### config.mk
export PLATFORM = asap7
export DESIGN_NAME = display_timings_480p
export DESIGN_NICKNAME = d
export VERILOG_FILES = /design/src/rtl/vga_timing_pkg.sv /design/src/rtl/display_axis_counter.sv /design/src/rtl/display_timings_480p.sv
export SDC_FILE = /design/constraint.sdc
export NUM_CORES = 1
export LEC_CHECK = 0
export BUFFER_PORTS_ARGS = -buffer_cell BUFx4_ASAP7_75t_R
export CAP_MARGIN = 20
export CORE_MARGIN = 1
export CORE_UTILIZATION = 45
export CORNER = TC
export CTS_CLUSTER_SIZE = 8
export DETAILED_ROUTE_END_ITERATION = 6
export PLACE_DENSITY = 0.72
export SETUP_SLACK_MARGIN = 20.0
export SLEW_MARGIN = 25
export SYNTH_ARGS = -nofsm -noshare
export SYNTH_HDL_FRONTEND = slang
export SYNTH_HIERARCHICAL = 1
export SYNTH_MINIMUM_KEEP_SIZE = 0
export SYNTH_SLANG_ARGS = --single-unit
### constraint.sdc
# times in ps, capacitances in fF
create_clock -name clk_pixel -period 730 [get_ports clk_pixel]
set_clock_uncertainty 5 [all_clocks]
set_input_delay 109.5 -clock clk_pixel [delete_from_list [all_inputs] [get_ports clk_pixel]]
set_output_delay 109.5 -clock clk_pixel [all_outputs]
set_load 1 [all_outputs]
### src/rtl/vga_timing_pkg.sv
// Shared 480p raster timing constants and types.
//   P480_* : 640x480@60 per-axis region lengths and totals
//   CW_480P: coordinate width able to hold H_TOTAL-1 and V_TOTAL-1
//   coord_t: coordinate type at the 480p width
//   region_t: per-axis raster region, in scan order
package vga_timing_pkg;

  localparam int P480_H_ACTIVE = 640;
  localparam int P480_H_FP     = 16;
  localparam int P480_H_SYNC   = 96;
  localparam int P480_H_BP     = 48;
  localparam int P480_H_TOTAL  = P480_H_ACTIVE + P480_H_FP + P480_H_SYNC + P480_H_BP;

  localparam int P480_V_ACTIVE = 480;
  localparam int P480_V_FP     = 10;
  localparam int P480_V_SYNC   = 2;
  localparam int P480_V_BP     = 33;
  localparam int P480_V_TOTAL  = P480_V_ACTIVE + P480_V_FP + P480_V_SYNC + P480_V_BP;

  localparam int CW_480P = 10;

  typedef logic [CW_480P-1:0] coord_t;

  typedef enum logic [1:0] {
    REG_ACTIVE,
    REG_FRONT,
    REG_SYNC,
    REG_BACK
  } region_t;

endpackage

### src/rtl/display_axis_counter.sv
// One raster axis: position counter plus ACTIVE/FRONT/SYNC/BACK region FSM.
//   clk, rst_n   : clock, asynchronous active-low reset
//   i_clr        : synchronous load of position 0 / ACTIVE (wins over i_en)
//   i_en         : advance one position
//   o_count      : registered position 0..TOTAL-1
//   o_region_nxt : region the counter enters on the next edge (lets the top
//                  register its outputs aligned with o_count)
//   o_wrap       : combinational, high when this edge takes TOTAL-1 back to 0
module display_axis_counter
  import vga_timing_pkg::*;
#(
  parameter int ACTIVE = 640,
  parameter int FP     = 16,
  parameter int SYNC   = 96,
  parameter int BP     = 48,
  parameter int CW     = 10
) (
  input  logic          clk,
  input  logic          rst_n,
  input  logic          i_clr,
  input  logic          i_en,
  output logic [CW-1:0] o_count,
  output region_t       o_region_nxt,
  output logic          o_wrap
);

  localparam int TOTAL = ACTIVE + FP + SYNC + BP;

  // Last position of each region.
  localparam logic [CW-1:0] ACT_END  = CW'(ACTIVE - 1);
  localparam logic [CW-1:0] FP_END   = CW'(ACTIVE + FP - 1);
  localparam logic [CW-1:0] SYNC_END = CW'(ACTIVE + FP + SYNC - 1);
  localparam logic [CW-1:0] TOT_END  = CW'(TOTAL - 1);

  if ((2 ** CW) < TOTAL) begin : g_width_check
    $error("display_axis_counter: CW=%0d cannot hold TOTAL-1=%0d", CW, TOTAL - 1);
  end

  logic [CW-1:0] r_count;
  region_t       r_region;
  logic [CW-1:0] w_count_nxt;
  region_t       w_region_nxt;
  logic          w_wrap;

  always_comb begin
    w_count_nxt  = r_count;
    w_region_nxt = r_region;
    w_wrap       = 1'b0;
    if (i_clr) begin
      w_count_nxt  = '0;
      w_region_nxt = REG_ACTIVE;
    end else if (i_en) begin
      if (r_count == TOT_END) begin
        w_count_nxt = '0;
        w_wrap      = 1'b1;
      end else begin
        w_count_nxt = r_count + 1'b1;
      end
      case (r_region)
        REG_ACTIVE: if (r_count == ACT_END)  w_region_nxt = REG_FRONT;
        REG_FRONT:  if (r_count == FP_END)   w_region_nxt = REG_SYNC;
        REG_SYNC:   if (r_count == SYNC_END) w_region_nxt = REG_BACK;
        default:    if (r_count == TOT_END)  w_region_nxt = REG_ACTIVE;
      endcase
    end
  end

  always_ff @(posedge clk or negedge rst_n) begin
    if (!rst_n) begin
      r_count  <= '0;
      r_region <= REG_ACTIVE;
    end else begin
      r_count  <= w_count_nxt;
      r_region <= w_region_nxt;
    end
  end

  assign o_count      = r_count;
  assign o_region_nxt = w_region_nxt;
  assign o_wrap       = w_wrap;

endmodule

### src/rtl/display_timings_480p.sv
// 640x480@60 raster timing generator on the pixel clock.
//   clk_pixel   : pixel clock
//   reset       : asynchronous active-low reset
//   clk_locked  : PLL lock; low holds every output at its reset value
//   sx, sy      : current column / line
//   de          : visible-area data enable
//   hsync/vsync : syncs, asserted level set by H_SYNC_POL / V_SYNC_POL
//   line_start  : strobe at sx==0 of every line
//   frame_start : strobe at (0,0)
//   frame_count : frames started since lock (first frame reads 1), wraps
// All outputs are registered and describe the same (sx,sy) in a given cycle.
module display_timings_480p
  import vga_timing_pkg::*;
#(
  parameter int   H_ACTIVE   = P480_H_ACTIVE,
  parameter int   H_FP       = P480_H_FP,
  parameter int   H_SYNC     = P480_H_SYNC,
  parameter int   H_BP       = P480_H_BP,
  parameter int   V_ACTIVE   = P480_V_ACTIVE,
  parameter int   V_FP       = P480_V_FP,
  parameter int   V_SYNC     = P480_V_SYNC,
  parameter int   V_BP       = P480_V_BP,
  parameter logic H_SYNC_POL = 1'b0,
  parameter logic V_SYNC_POL = 1'b0,
  parameter int   CW         = CW_480P
) (
  input  logic          clk_pixel,
  input  logic          reset,
  input  logic          clk_locked,
  output logic [CW-1:0] sx,
  output logic [CW-1:0] sy,
  output logic          de,
  output logic          hsync,
  output logic          vsync,
  output logic          line_start,
  output logic          frame_start,
  output logic [15:0]   frame_count
);

  logic        r_running;
  logic        r_de;
  logic        r_hsync;
  logic        r_vsync;
  logic        r_line_start;
  logic        r_frame_start;
  logic [15:0] r_frame_count;

  region_t w_h_region_nxt;
  region_t w_v_region_nxt;
  logic    w_h_wrap;
  logic    w_v_wrap;
  logic    w_clr;
  logic    w_ls_nxt;
  logic    w_fs_nxt;

  // Counters sit at (0,0) while unlocked, and the first locked edge loads
  // (0,0) rather than advancing, so the first pixel appears one edge after lock.
  assign w_clr = ~clk_locked | ~r_running;

  display_axis_counter #(
    .ACTIVE (H_ACTIVE),
    .FP     (H_FP),
    .SYNC   (H_SYNC),
    .BP     (H_BP),
    .CW     (CW)
  ) u_h (
    .clk          (clk_pixel),
    .rst_n        (reset),
    .i_clr        (w_clr),
    .i_en         (1'b1),
    .o_count      (sx),
    .o_region_nxt (w_h_region_nxt),
    .o_wrap       (w_h_wrap)
  );

  display_axis_counter #(
    .ACTIVE (V_ACTIVE),
    .FP     (V_FP),
    .SYNC   (V_SYNC),
    .BP     (V_BP),
    .CW     (CW)
  ) u_v (
    .clk          (clk_pixel),
    .rst_n        (reset),
    .i_clr        (w_clr),
    .i_en         (w_h_wrap),
    .o_count      (sy),
    .o_region_nxt (w_v_region_nxt),
    .o_wrap       (w_v_wrap)
  );

  // Strobes fire on the start-up load and on each wrap.
  assign w_ls_nxt = clk_locked & (~r_running | w_h_wrap);
  assign w_fs_nxt = clk_locked & (~r_running | w_v_wrap);

  // Registered from the counters' next-state so they line up with sx/sy.
  always_ff @(posedge clk_pixel or negedge reset) begin
    if (!reset) begin
      r_running     <= 1'b0;
      r_de          <= 1'b0;
      r_hsync       <= ~H_SYNC_POL;
      r_vsync       <= ~V_SYNC_POL;
      r_line_start  <= 1'b0;
      r_frame_start <= 1'b0;
      r_frame_count <= '0;
    end else begin
      r_running     <= clk_locked;
      r_de          <= clk_locked & (w_h_region_nxt == REG_ACTIVE)
                                  & (w_v_region_nxt == REG_ACTIVE);
      r_hsync       <= (clk_locked && (w_h_region_nxt == REG_SYNC)) ? H_SYNC_POL : ~H_SYNC_POL;
      r_vsync       <= (clk_locked && (w_v_region_nxt == REG_SYNC)) ? V_SYNC_POL : ~V_SYNC_POL;
      r_line_start  <= w_ls_nxt;
      r_frame_start <= w_fs_nxt;
      if (!clk_locked) begin
        r_frame_count <= '0;
      end else if (w_fs_nxt) begin
        r_frame_count <= r_frame_count + 16'd1;
      end
    end
  end

  assign de          = r_de;
  assign hsync       = r_hsync;
  assign vsync       = r_vsync;
  assign line_start  = r_line_start;
  assign frame_start = r_frame_start;
  assign frame_count = r_frame_count;

endmodule
==> load_flow_metrics.sql, run 1 <==
INSERT INTO impl_metrics (metric_group, metric, value, unit) VALUES
('status', 'outcome', 'complete, no violations', ''),
('pwr', 'powerDensity', '1849', 'nW/um^2'),
('cts', 'tritoncts_num_sinks', '46', ''),
('sta', 'grt_setup_unrepaired', 'false', ''),
('floorplan', 'initial_utilization', '0.4706', ''),
('setup_path', 'cp_cell_sequence', 'BUFx4 > INVx1 > OR2x2 > INVx1 > AND2x2 > AND2x2 > AND5x1 > AND3x1 > OR2x2 > AND5x1 > AND5x1 > OA21x2', ''),
('routing', 'vias_per_instance', '6.432', ''),
('setup_path', 'setup.worst_path.start_class', 'primary input', ''),
('pwr', 'power.ir.vdd_worst', '585.2', 'uV'),
('pwr', 'power_leakage', '37.31', 'nW'),
('routing', 'drt-initial-drc-count', '82', ''),
('finish', 'commonest_non_fill_non_tap_cells_in_the_layout', 'INVx1 (53), TIEHIx1 (53), DFFASRHQNx1 (46), BUFx4 (43), OR3x1 (23)', ''),
('routing', 'vias', '2856', ''),
('cts', 'clock_path_buffers', '2', ''),
('routing', 'pre_repair_dr_iteration_count', '4', ''),
('routing', 'drc_errors', '0', ''),
('yosys', 'synthDistinctLibCells', '32', ''),
('yosys', 'synth_comb_area_leader', 'simple AND/OR/NAND/NOR gates', ''),
('floorplan', 'die-area', '126.5', 'um^2'),
('pwr', 'sw_frac_of_total', '0.3302', ''),
('yosys', 'synth_seq_cells', '46', ''),
('routing', 'route.detailed.wl_per_inst', '1.610', 'um'),
('job', 'max-cap-violations', '0', ''),
('sta', 'fin_setup_tns', '0', 'ps'),
('cts', 'holdBufCountCts', '0', ''),
('sta', 'max_slew.worst_pin.slew', '121.7', 'ps'),
('sta', 'drv_slew', '0', ''),
('pwr', 'comb_power_share', '0.111', ''),
('yosys', 'average_cell_area_after_synthesis', '0.1346', 'um^2'),
('cts', 'ctsHtreeMaxLevel', '2', ''),
('placed_design', 'routabilityCongestion', '0.5877', ''),
('setup_path', 'timing.critical_path.slowest_cell_delay', '59', 'ps'),
('global_routing', 'grt_overflow_total', '0', ''),
('routing', 'wl', '715', 'um'),
('yosys', 'xor_and_xnor_fraction_of_the_mapped_netlist_area', '0.03750', ''),
('sta', 'final.min_clock_period', '540.7', 'ps'),
('setup_path', 'criticalPathCategory', 'primary input to flip-flop', ''),
('sta', 'report.final.hold_viol_count', '0', ''),
('finish', 'design.final.nets', '382', ''),
('setup_path', 'critical_path_buf_inv_count', '3', ''),
('global_routing', 'grt.total_usage', '0.07180', ''),
('pwr', 'share_of_total_power_in_the_clock_network', '0.382', ''),
('setup_path', 'cpMostUsedCell', 'AND5x1', ''),
('sta', 'setup_violations', '0', ''),
('finish', 'drive_above_1_share', '0.2593', ''),
('sta', 'max_clock_freq', '1849', 'MHz'),
('setup_path', 'critical_path_arrival', '571', 'ps'),
('pwr', 'p_seq_frac', '0.507', ''),
('setup_path', 'crit_fanout', '22', ''),
('routing', 'm3_length', '342', 'um'),
('placed_design', 'portBuffers', '43', ''),
('yosys', 'synth_compound_gate_area_share', '0.1258', ''),
('sta', 'slew_headroom', '0.6197', ''),
('cts', 'clkSlewWorstSetupHoldPaths', '37', 'ps'),
('floorplan', 'die-width', '11.25', 'um'),
('routing', 'drt-m2-wl', '272', 'um'),
('floorplan', 'placeableCoreArea', '81.79', 'um^2'),
('pwr', 'sw_power', '0.00002863', 'W'),
('cts', 'cts_resized', '0', ''),
('setup_path', 'cp.required', '760', 'ps'),
('yosys', 'synth.yosys.warnings', '34', ''),
('setup_path', 'path_delay_family', 'simple AND/OR/NAND/NOR gates', ''),
('finish', 'final.fill_count', '466', ''),
('cts', 'post-cts-setup-buffer-count', '0', ''),
('hold_path', 'min-delay-path-class', 'primary input to async pin', ''),
('global_routing', 'grt_pass1_vias', '2627', ''),
('yosys', 'synth_cell_area', '38.49', 'um^2'),
('routing', 'drtAntennaViolNets', '0', ''),
('finish', 'postLayoutCellArea', '46.90', 'um^2'),
('cts', 'cts-buffers-inserted', '5', ''),
('placed_design', 'total_cell_area_at_the_placement_stage', '46.36', 'um^2');
registers in the layout, summed over array words and instances (netlist names):
signal / cells
r_running: 1
hsync: 1
line_start: 1
u_h/r_region: 2
frame_start: 1
vsync: 1
u_h/o_count: 10
frame_count: 16
u_v/o_count: 10
de: 1
u_v/r_region: 2
per-stage QoR:
| step | instances | utilization | total power, W | setup WS, ps | hold slack (ps) |
|---|---|---|---|---|---|
| after floorplan | 336 | - | 0.00005187 | 206.3 | 59.24 |
| after global placement | 438 | 0.5668 | 0.00005510 | 144.7 | 63.76 |
| after detailed placement | 438 | 0.5668 | 0.00005517 | 137.7 | 63.10 |
| after CTS | 444 | 0.5734 | 0.00008751 | 193.4 | 62.29 |
| after global routing | 444 | 0.5734 | 0.00009053 | 182.2 | 61.83 |
| final | 444 | 0.5734 | 0.00008671 | 189.3 | 60.78 |
cells by family (layout without fill, tap and decap cells):
group | count (synthesis) | in the layout
other | 3 | 53
XOR/XNOR | 9 | 9
flip-flops | 46 | 46
buffers and inverters | 62 | 104
AND/OR/NAND/NOR | 122 | 122
AO/OA/AOI/OAI | 44 | 44
power groups by stage:
stage                clock, W  combinational (W)  sequential (W)
detailed placement          0         0.00000956       0.0000456
global route        0.0000362          0.0000104       0.0000439
CTS                 0.0000340         0.00000959       0.0000439
finish              0.0000331         0.00000964       0.0000439
global placement            0         0.00000951       0.0000456
floorplan                   0         0.00000633       0.0000455
worst reg2reg max path, delay by kind of cell, from the launching register on:
kind	cells	stage delay [ps]
simple gates	8	330
flops	1	79
buf+inv	1	42
compound gates	1	22
cell usage after synthesis:
cell,n,area [um^2]
TIEHIx1,3,0.1312
AOI211x1,1,0.1750
OR4x2,2,0.2333
OR3x1,23,2.012
OA211x2,4,0.4666
AND4x1,4,0.4082
NOR2x1,7,0.6124
OR2x2,6,0.5249
AO21x2,1,0.1021
AND2x2,16,1.400
BUFx4f,1,0.1166
AND3x1,20,1.750
NOR3x1,2,0.3208
AND5x1,6,0.6998
AO22x1,1,0.1312
BUFx2,5,0.3645
AO32x1,3,0.3499
OAI21x1,9,1.050
OR4x1,17,1.735
OA31x2,1,0.2187
NAND2x1,12,1.050
INVx1,53,2.318
AO21x1,13,1.137
XNOR2x2,9,1.443
BUFx6f,1,0.1458
OA21x2,7,0.7144
OR5x1,6,0.6998
AOI21x1,3,0.3499
INVx2,2,0.1166
AO221x1,1,0.1458
OR5x2,1,0.1312
DFFASRHQNx1,46,17.44
path summary, 6_finish.rpt:
| check | startpoint | end | slack [ps] | cells after the start |
|---|---|---|---|---|
| setup / recovery | clk_locked | frame_count[11] | 189 | 12 |
| hold / removal | reset | frame_count[2] | 61 | 1 |
| setup reg to reg | r_running | frame_count[11] | 236 | 10 |
| hold reg to reg | frame_count[14] | frame_count[14] | 63 | 1 |
| max in group asynchronous | reset | vsync | 589 | 1 |
| min in group clk_pixel | frame_count[14] | frame_count[14] | 63 | 1 |
area by class of cell:
| cell class | instances | area [um^2] | share of cell area |
|---|---|---|---|
| multi-input combinational | 175 | 17.86 | 0.3808 |
| sequential | 46 | 17.44 | 0.3718 |
| timing repair buffer | 43 | 4.389 | 0.09357 |
| inverter | 55 | 2.435 | 0.05191 |
| tie | 53 | 2.318 | 0.04942 |
| tap | 66 | 1.925 | 0.04103 |
| clock buffer | 6 | 0.5395 | 0.01150 |
metal layers:
metal	part of all wire	track usage
M2	0.38	0.1727
M3	0.48	0.1370
M4	0.11	0.02518
M5	0.025	0.01743
M6	0	0
M7	0	0
Note: power is estimated with default switching activity, not from simulation.
==> inputs of run 2 (changes only) <==
clock period = 512 ps   (was 730 ps; I/O delays follow)
==> run 2 against run 1 <==
  * Clock power rose by 83%
  * Power rose by 59%
  * Combinational power rose by 49%
  * Register-to-register slack got worse by 200 ps
  * Die area did not move
  * Critical path type is now flip-flop to flip-flop
  * Largest power group unchanged
==> load_flow_metrics.sql, run 2 (synthesized netlist as in run 1, its figures left out) <==
INSERT INTO impl_metrics (metric_group, metric, value, unit) VALUES
('status', 'outcome', 'complete, no violations', ''),
('pwr', 'design_power_total', '0.0001376', 'W'),
('sta', 'final.setup.worst_slack', '37.70', 'ps'),
('cts', 'holdBufCountCts', '0', ''),
('floorplan', 'die-width', '11.25', 'um'),
('pwr', 'comb_power_share', '0.104', ''),
('cts', 'clkSlewWorstSetupHoldPaths', '41', 'ps'),
('cts', 'post-cts-setup-buffer-count', '0', ''),
('routing', 'drtAntennaViolNets', '0', ''),
('sta', 'drv_slew', '0', ''),
('placed_design', 'dp_cells', '443', ''),
('global_routing', 'grt_pass1_vias', '2738', ''),
('routing', 'vias', '2987', ''),
('global_routing', 'grt.total_usage', '0.07396', ''),
('cts', 'tritoncts_clock_tree', 'built', ''),
('routing', 'drc_errors', '0', ''),
('global_routing', 'grt_overflow_total', '0', ''),
('setup_path', 'cp_cell_sequence', 'NAND2x1 > OR4x1 > NOR3x1 > AND2x2 > AND5x1 > AND3x1 > OR2x2 > AND5x1 > AND5x1 > OA21x2', ''),
('global_routing', 'grt_pass1_wl', '1230', 'um'),
('pwr', 'internal_power', '0.00009325', 'W'),
('routing', 'pre_repair_dr_iteration_count', '3', ''),
('pwr', 'sw_frac_of_total', '0.3218', ''),
('pwr', 'power_leakage', '38.36', 'nW'),
('sta', 'final.min_clock_period', '474.3', 'ps'),
('pwr', 'sw_power', '0.00004426', 'W'),
('setup_path', 'criticalPathCategory', 'flip-flop to flip-flop', ''),
('cts', 'ctsHtreeMaxLevel', '2', ''),
('finish', 'layoutNonFillerInstCount', '451', ''),
('sta', 'max_slew.worst_pin.slew', '118.8', 'ps'),
('floorplan', 'initial_utilization', '0.4706', ''),
('setup_path', 'cp.required', '547', 'ps'),
('finish', 'design.final.nets', '387', ''),
('setup_path', 'critical_path_buf_inv_count', '0', ''),
('global_routing', 'grt_start_max_net_pins', '47', ''),
('routing', 'route.detailed.wl_per_inst', '1.639', 'um'),
('sta', 'grt_setup_unrepaired', 'false', ''),
('setup_path', 'timing.critical_path.slowest_cell_delay', '86', 'ps'),
('pwr', 'p_seq_frac', '0.455', ''),
('setup_path', 'cpMostUsedCell', 'AND5x1', ''),
('setup_path', 'setup.worst_path.start_class', 'flip-flop', ''),
('floorplan', 'io_pins', '44', ''),
('setup_path', 'reg2reg_setup_slack', '38', 'ps'),
('finish', 'drive_above_1_share', '0.2727', ''),
('sta', 'slew_headroom', '0.6287', ''),
('pwr', 'powerDensity', '2889', 'nW/um^2'),
('placed_design', 'detailedPlace.worstSlack', '49.69', 'ps'),
('cts', 'tritoncts_num_sinks', '46', ''),
('setup_path', 'worstReg2RegStart', 'u_h/o_count[6]', ''),
('cts', 'cts_resized', '0', ''),
('routing', 'wl', '739', 'um'),
('sta', 'timing.final.crit_share', '0.9264', ''),
('routing', 'drt-initial-drc-count', '61', ''),
('finish', 'area_delta_synth_final', '23.71', '%'),
('cts', 'cts-buffers-inserted', '5', ''),
('floorplan', 'placeableCoreArea', '81.79', 'um^2'),
('pwr', 'power.ir.vdd_worst', '976.1', 'uV'),
('setup_path', 'critical_path_arrival', '510', 'ps'),
('placed_design', 'post-dp-hpwl', '551.6', 'um'),
('finish', 'largest_register_ff_count', '16', ''),
('sta', 'setup_violations', '0', ''),
('setup_path', 'crit_slowest_cell', 'DFFASRHQNx1', ''),
('floorplan', 'cell_rows', '33', ''),
('floorplan', 'die-area', '126.5', 'um^2'),
('setup_path', 'path_delay_family', 'simple AND/OR/NAND/NOR gates', ''),
('placed_design', 'portBuffers', '43', ''),
('sta', 'max_clock_freq', '2108', 'MHz'),
('cts', 'root_buffer', 'BUFx2', ''),
('finish', 'final.fill_count', '477', ''),
('floorplan', 'y_dimension_of_the_die', '11.25', 'um'),
('placed_design', 'routabilityCongestion', '0.5626', ''),
('setup_path', 'cp-end-kind', 'flip-flop', ''),
('cts', 'clock_path_buffers', '2', ''),
('sta', 'report.final.hold_viol_count', '0', ''),
('finish', 'insertedDiodeCount', '0', ''),
('sta', 'fin_setup_tns', '0', 'ps'),
('pwr', 'share_of_total_power_in_the_clock_network', '0.440', ''),
('setup_path', 'worst_setup_path_startpoint', 'u_h/o_count[6]', ''),
('routing', 'vias_per_instance', '6.623', ''),
('finish', 'commonest_non_fill_non_tap_cells_in_the_layout', 'INVx1 (53), TIEHIx1 (53), DFFASRHQNx1 (46), BUFx4 (43), OR3x1 (23)', ''),
('job', 'max-cap-violations', '0', ''),
('setup_path', 'crit_fanout', '9', ''),
('hold_path', 'min-delay-path-class', 'primary input to async pin', ''),
('cts', 'worstSkewPairLatency', '56', 'ps');
-- run 2: changes by cell type in the layout (fill, tap and decap cells not counted) --
cell,previous run,this run
BUFx10,0,1
BUFx2,5,6
BUFx3,0,5
-- run 2: layout make-up --
| type | instances | area [um^2] | share of cell area |
|---|---|---|---|
| Clock buffer | 8 | 0.8165 | 0.01715 |
| Inverter | 55 | 2.435 | 0.05113 |
| Multi-Input combinational cell | 175 | 17.86 | 0.3751 |
| Sequential cell | 46 | 17.44 | 0.3662 |
| Tap cell | 66 | 1.925 | 0.04042 |
| Tie cell | 53 | 2.318 | 0.04868 |
| Timing Repair Buffer | 48 | 4.826 | 0.1013 |
-- run 2: final timing paths --
path | endpoint | cells after the start
max | frame_count[11] | 10
min | frame_count[3] | 1
max reg2reg | frame_count[11] | 10
min reg2reg | frame_count[14] | 1
max in group asynchronous | hsync | 1
min in group clk_pixel | r_running | 2
-- run 2: metrics by stage --
stage               instance area [um^2]  hold WS (ps)  utilization
CTS                                47.62         29.55       0.5822
finish                             47.62         24.71       0.5822
detailed placement                 46.80         62.09       0.5722
floorplan                          40.68         45.13            -
global placement                   46.80         62.59       0.5722
global route                       47.62         25.46       0.5822
-- run 2: power by group through the flow --
stage                     Sequential [W]  Combinational (W)  Clock [W]
after floorplan                0.0000649         0.00000902          0
after global placement         0.0000650          0.0000144          0
after detailed placement       0.0000650          0.0000144          0
after CTS                      0.0000626          0.0000144  0.0000611
after global routing           0.0000627          0.0000155  0.0000638
final                          0.0000626          0.0000144  0.0000606
-- run 2: layer usage --
metal / global-route usage / routed length [um] / part of all wire / up-vias
M1: - / - / - / 1124
M2: 0.1705 / 282 / 0.38 / 1637
M3: 0.1425 / 346 / 0.47 / 197
M4: 0.02905 / 88 / 0.12 / 29
M5: 0.02111 / 21 / 0.028 / 0
M6: 0 / 0 / 0 / 0
M7: 0 / 0 / 0 / -
==> inputs of run 3 (changes only) <==
PLACE_DENSITY = 0.74   (was 0.72)
clock period = 390 ps   (was 512 ps; I/O delays follow)
==> run 3 against run 2 <==
  * The flow now finishes with violations (negative setup slack)
  * Sequential share of layout area down 2.0 points
  * Clock power increased by 29%
  * Count of clock-buffer cells in the layout stayed put
  * Critical path type unchanged
  * Critical endpoint is now frame_count[4]
  * Largest cell class unchanged
==> load_flow_metrics.sql, run 3 (synthesized netlist as in run 1, its figures left out) <==
INSERT INTO impl_metrics (metric_group, metric, value, unit) VALUES
('setup_path', 'cp.required', '426', 'ps'),
('routing', 'drt-initial-drc-count', '44', ''),
('finish', 'final_util', '0.6162', ''),
('floorplan', 'io_pins', '44', ''),
('sta', 'max_slew.worst_pin.slew', '121.7', 'ps'),
('finish', 'drive_above_1_share', '0.3293', ''),
('finish', 'insertedDiodeCount', '0', ''),
('setup_path', 'setup.worst_path.start_class', 'flip-flop', ''),
('floorplan', 'die-area', '126.5', 'um^2'),
('global_routing', 'grt_start_max_net_pins', '47', ''),
('routing', 'pre_repair_dr_iteration_count', '4', ''),
('cts', 'clkSlewWorstSetupHoldPaths', '41', 'ps'),
('global_routing', 'grt_pass1_wl', '1250', 'um'),
('setup_path', 'cp-end-kind', 'flip-flop', ''),
('pwr', 'sw_frac_of_total', '0.3171', ''),
('finish', 'final_common_cell', 'TIEHIx1', ''),
('pwr', 'share_of_total_power_in_the_clock_network', '0.432', ''),
('global_routing', 'grt_overflow_total', '0', ''),
('pwr', 'internal_power', '0.0001238', 'W'),
('placed_design', 'portBuffers', '43', ''),
('setup_path', 'path_delay_family', 'simple AND/OR/NAND/NOR gates', ''),
('routing', 'vias_per_instance', '6.298', ''),
('routing', 'vias', '2998', ''),
('placed_design', 'routabilityCongestion', '0.5596', ''),
('sta', 'final.min_clock_period', '399.6', 'ps'),
('placed_design', 'post-dp-hpwl', '567.9', 'um'),
('cts', 'cts-buffers-inserted', '5', ''),
('sta', 'max_clock_freq', '2503', 'MHz'),
('global_routing', 'grt_pass1_vias', '2820', ''),
('routing', 'drc_errors', '0', ''),
('setup_path', 'cp_cell_sequence', 'INVx2 > OR4x1 > NOR3x1 > AND2x2 > AND5x2 > AND3x1 > NOR2x1 > BUFx3 > OR4x1 > XNOR2x2 > AND2x2', ''),
('setup_path', 'crit_slowest_cell', 'DFFASRHQNx1', ''),
('pwr', 'power_leakage', '43.62', 'nW'),
('pwr', 'powerDensity', '3599', 'nW/um^2'),
('pwr', 'comb_power_share', '0.116', ''),
('sta', 'timing.final.crit_share', '1.025', ''),
('cts', 'tritoncts_clock_tree', 'built', ''),
('finish', 'final.fill_count', '462', ''),
('cts', 'tritoncts_num_sinks', '46', ''),
('finish', 'commonest_non_fill_non_tap_cells_in_the_layout', 'TIEHIx1 (53), INVx1 (51), DFFASRHQNx1 (46), BUFx4 (43), BUFx3 (29)', ''),
('setup_path', 'reg2reg_setup_slack', '-10', 'ps'),
('setup_path', 'worstReg2RegStart', 'u_h/o_count[7]', ''),
('routing', 'wl', '751', 'um'),
('floorplan', 'placeableCoreArea', '81.79', 'um^2'),
('routing', 'drtAntennaViolNets', '0', ''),
('sta', 'drv_slew', '0', ''),
('setup_path', 'worst_reg_to_reg_path_cell_count', '11', ''),
('floorplan', 'y_dimension_of_the_die', '11.25', 'um'),
('cts', 'worstSkewPairLatency', '56', 'ps'),
('sta', 'report.final.hold_viol_count', '0', ''),
('finish', 'largest_register_ff_count', '16', ''),
('job', 'max-cap-violations', '0', ''),
('setup_path', 'crit_fanout', '3', ''),
('setup_path', 'timing.critical_path.slowest_cell_delay', '70', 'ps'),
('sta', 'final.setup.worst_slack', '-9.560', 'ps'),
('status', 'failing_checks', 'negative setup slack', ''),
('pwr', 'power.ir.vdd_worst', '1517', 'uV'),
('floorplan', 'die-width', '11.25', 'um'),
('finish', 'design.final.nets', '412', ''),
('cts', 'ctsHtreeMaxLevel', '2', ''),
('setup_path', 'critical_path_arrival', '436', 'ps'),
('floorplan', 'initial_utilization', '0.4706', ''),
('setup_path', 'reg2reg_to', 'frame_count[4]', ''),
('finish', 'area_delta_synth_final', '30.95', '%'),
('status', 'outcome', 'complete, but fails checks', ''),
('sta', 'slew_headroom', '0.6197', ''),
('cts', 'clock_path_buffers', '2', ''),
('setup_path', 'crit_cells', '11', ''),
('global_routing', 'grt.total_usage', '0.07478', ''),
('pwr', 'sw_power', '0.00005752', 'W'),
('pwr', 'p_seq_frac', '0.452', ''),
('sta', 'grt_setup_unrepaired', 'true', ''),
('setup_path', 'critical_path_buf_inv_count', '2', ''),
('cts', 'root_buffer', 'BUFx2', ''),
('hold_path', 'min-delay-path-class', 'primary input to async pin', ''),
('pwr', 'design_power_total', '0.0001814', 'W'),
('sta', 'setup_violations', '9', ''),
('floorplan', 'cell_rows', '33', ''),
('setup_path', 'criticalPathCategory', 'flip-flop to flip-flop', ''),
('routing', 'route.detailed.wl_per_inst', '1.578', 'um');
[run 3: layout make-up]
type,count,area (um^2),area share
clock buffers,8,0.8165,0.01620
flip-flops and latches,46,17.44,0.3460
inverters,55,2.479,0.04918
tie cells,53,2.318,0.04599
repair buffers,73,7.071,0.1403
well taps,66,1.925,0.03818
multi-input cells,175,18.36,0.3642
[run 3: repair_timing]
action / 4_1_cts / 5_1_grt
pin swaps: 7 / 4
hold buffers: 0 / 0
setup buffers: 2 / 5
setup endpoints to repair: 14 / 15
gates resized for setup: 0 / 2
[run 3: how the worst max path moves through the flow]
stage	slack, ps	endpoint	startpoint
finish	-10	frame_count[4]	u_h/o_count[7]
global route	-19	frame_count[4]	u_h/o_count[5]
CTS	-9	frame_count[4]	u_h/o_count[7]
detailed placement	-16	frame_count[10]	clk_locked
global placement	-16	frame_count[10]	clk_locked
floorplan	-39	frame_count[10]	u_h/o_count[7]
[run 3: worst reg2reg max path: stages, from the launching register on]
cell and delay, ps:
DFFASRHQNx1 70, INVx2 11, OR4x1 46, NOR3x1 18, AND2x2 25, AND5x2 42, AND3x1 31, NOR2x1 18
BUFx3 22, OR4x1 46, XNOR2x2 33, AND2x2 19
[run 3: metal layers]
metal / global-route usage / vias up / wire length, um
M5: 0.01977 / 0 / 20
M3: 0.1559 / 177 / 382
M1: - / 1174 / -
M2: 0.1640 / 1621 / 266
M4: 0.02485 / 26 / 82
M7: 0 / - / 0
M6: 0 / 0 / 0
[run 3: power by group through the flow]
stage / clock (W) / combinational (W) / sequential [W]
after floorplan: 0 / 0.0000123 / 0.0000853
after global placement: 0 / 0.0000209 / 0.0000851
after detailed placement: 0 / 0.0000211 / 0.0000852
after CTS: 0.0000798 / 0.0000211 / 0.0000820
after global routing: 0.0000834 / 0.0000226 / 0.0000820
final: 0.0000783 / 0.0000211 / 0.0000820
[run 3: metrics by stage]
| step | setup TNS [ps] | area [um^2] | setup slack, ps | cells | hold slack, ps |
|---|---|---|---|---|---|
| finish | -36.84 | 50.40 | -9.560 | 476 | 4.005 |
| global route | -132.8 | 50.40 | -19.20 | 476 | 8.298 |
| CTS | -32.44 | 49.85 | -9.350 | 471 | 10.71 |
| detailed placement | -128.1 | 48.86 | -15.95 | 461 | 61.57 |
| global placement | -111.1 | 48.86 | -15.56 | 461 | 63.21 |
| floorplan | -347.3 | 41.25 | -38.85 | 336 | 26.83 |
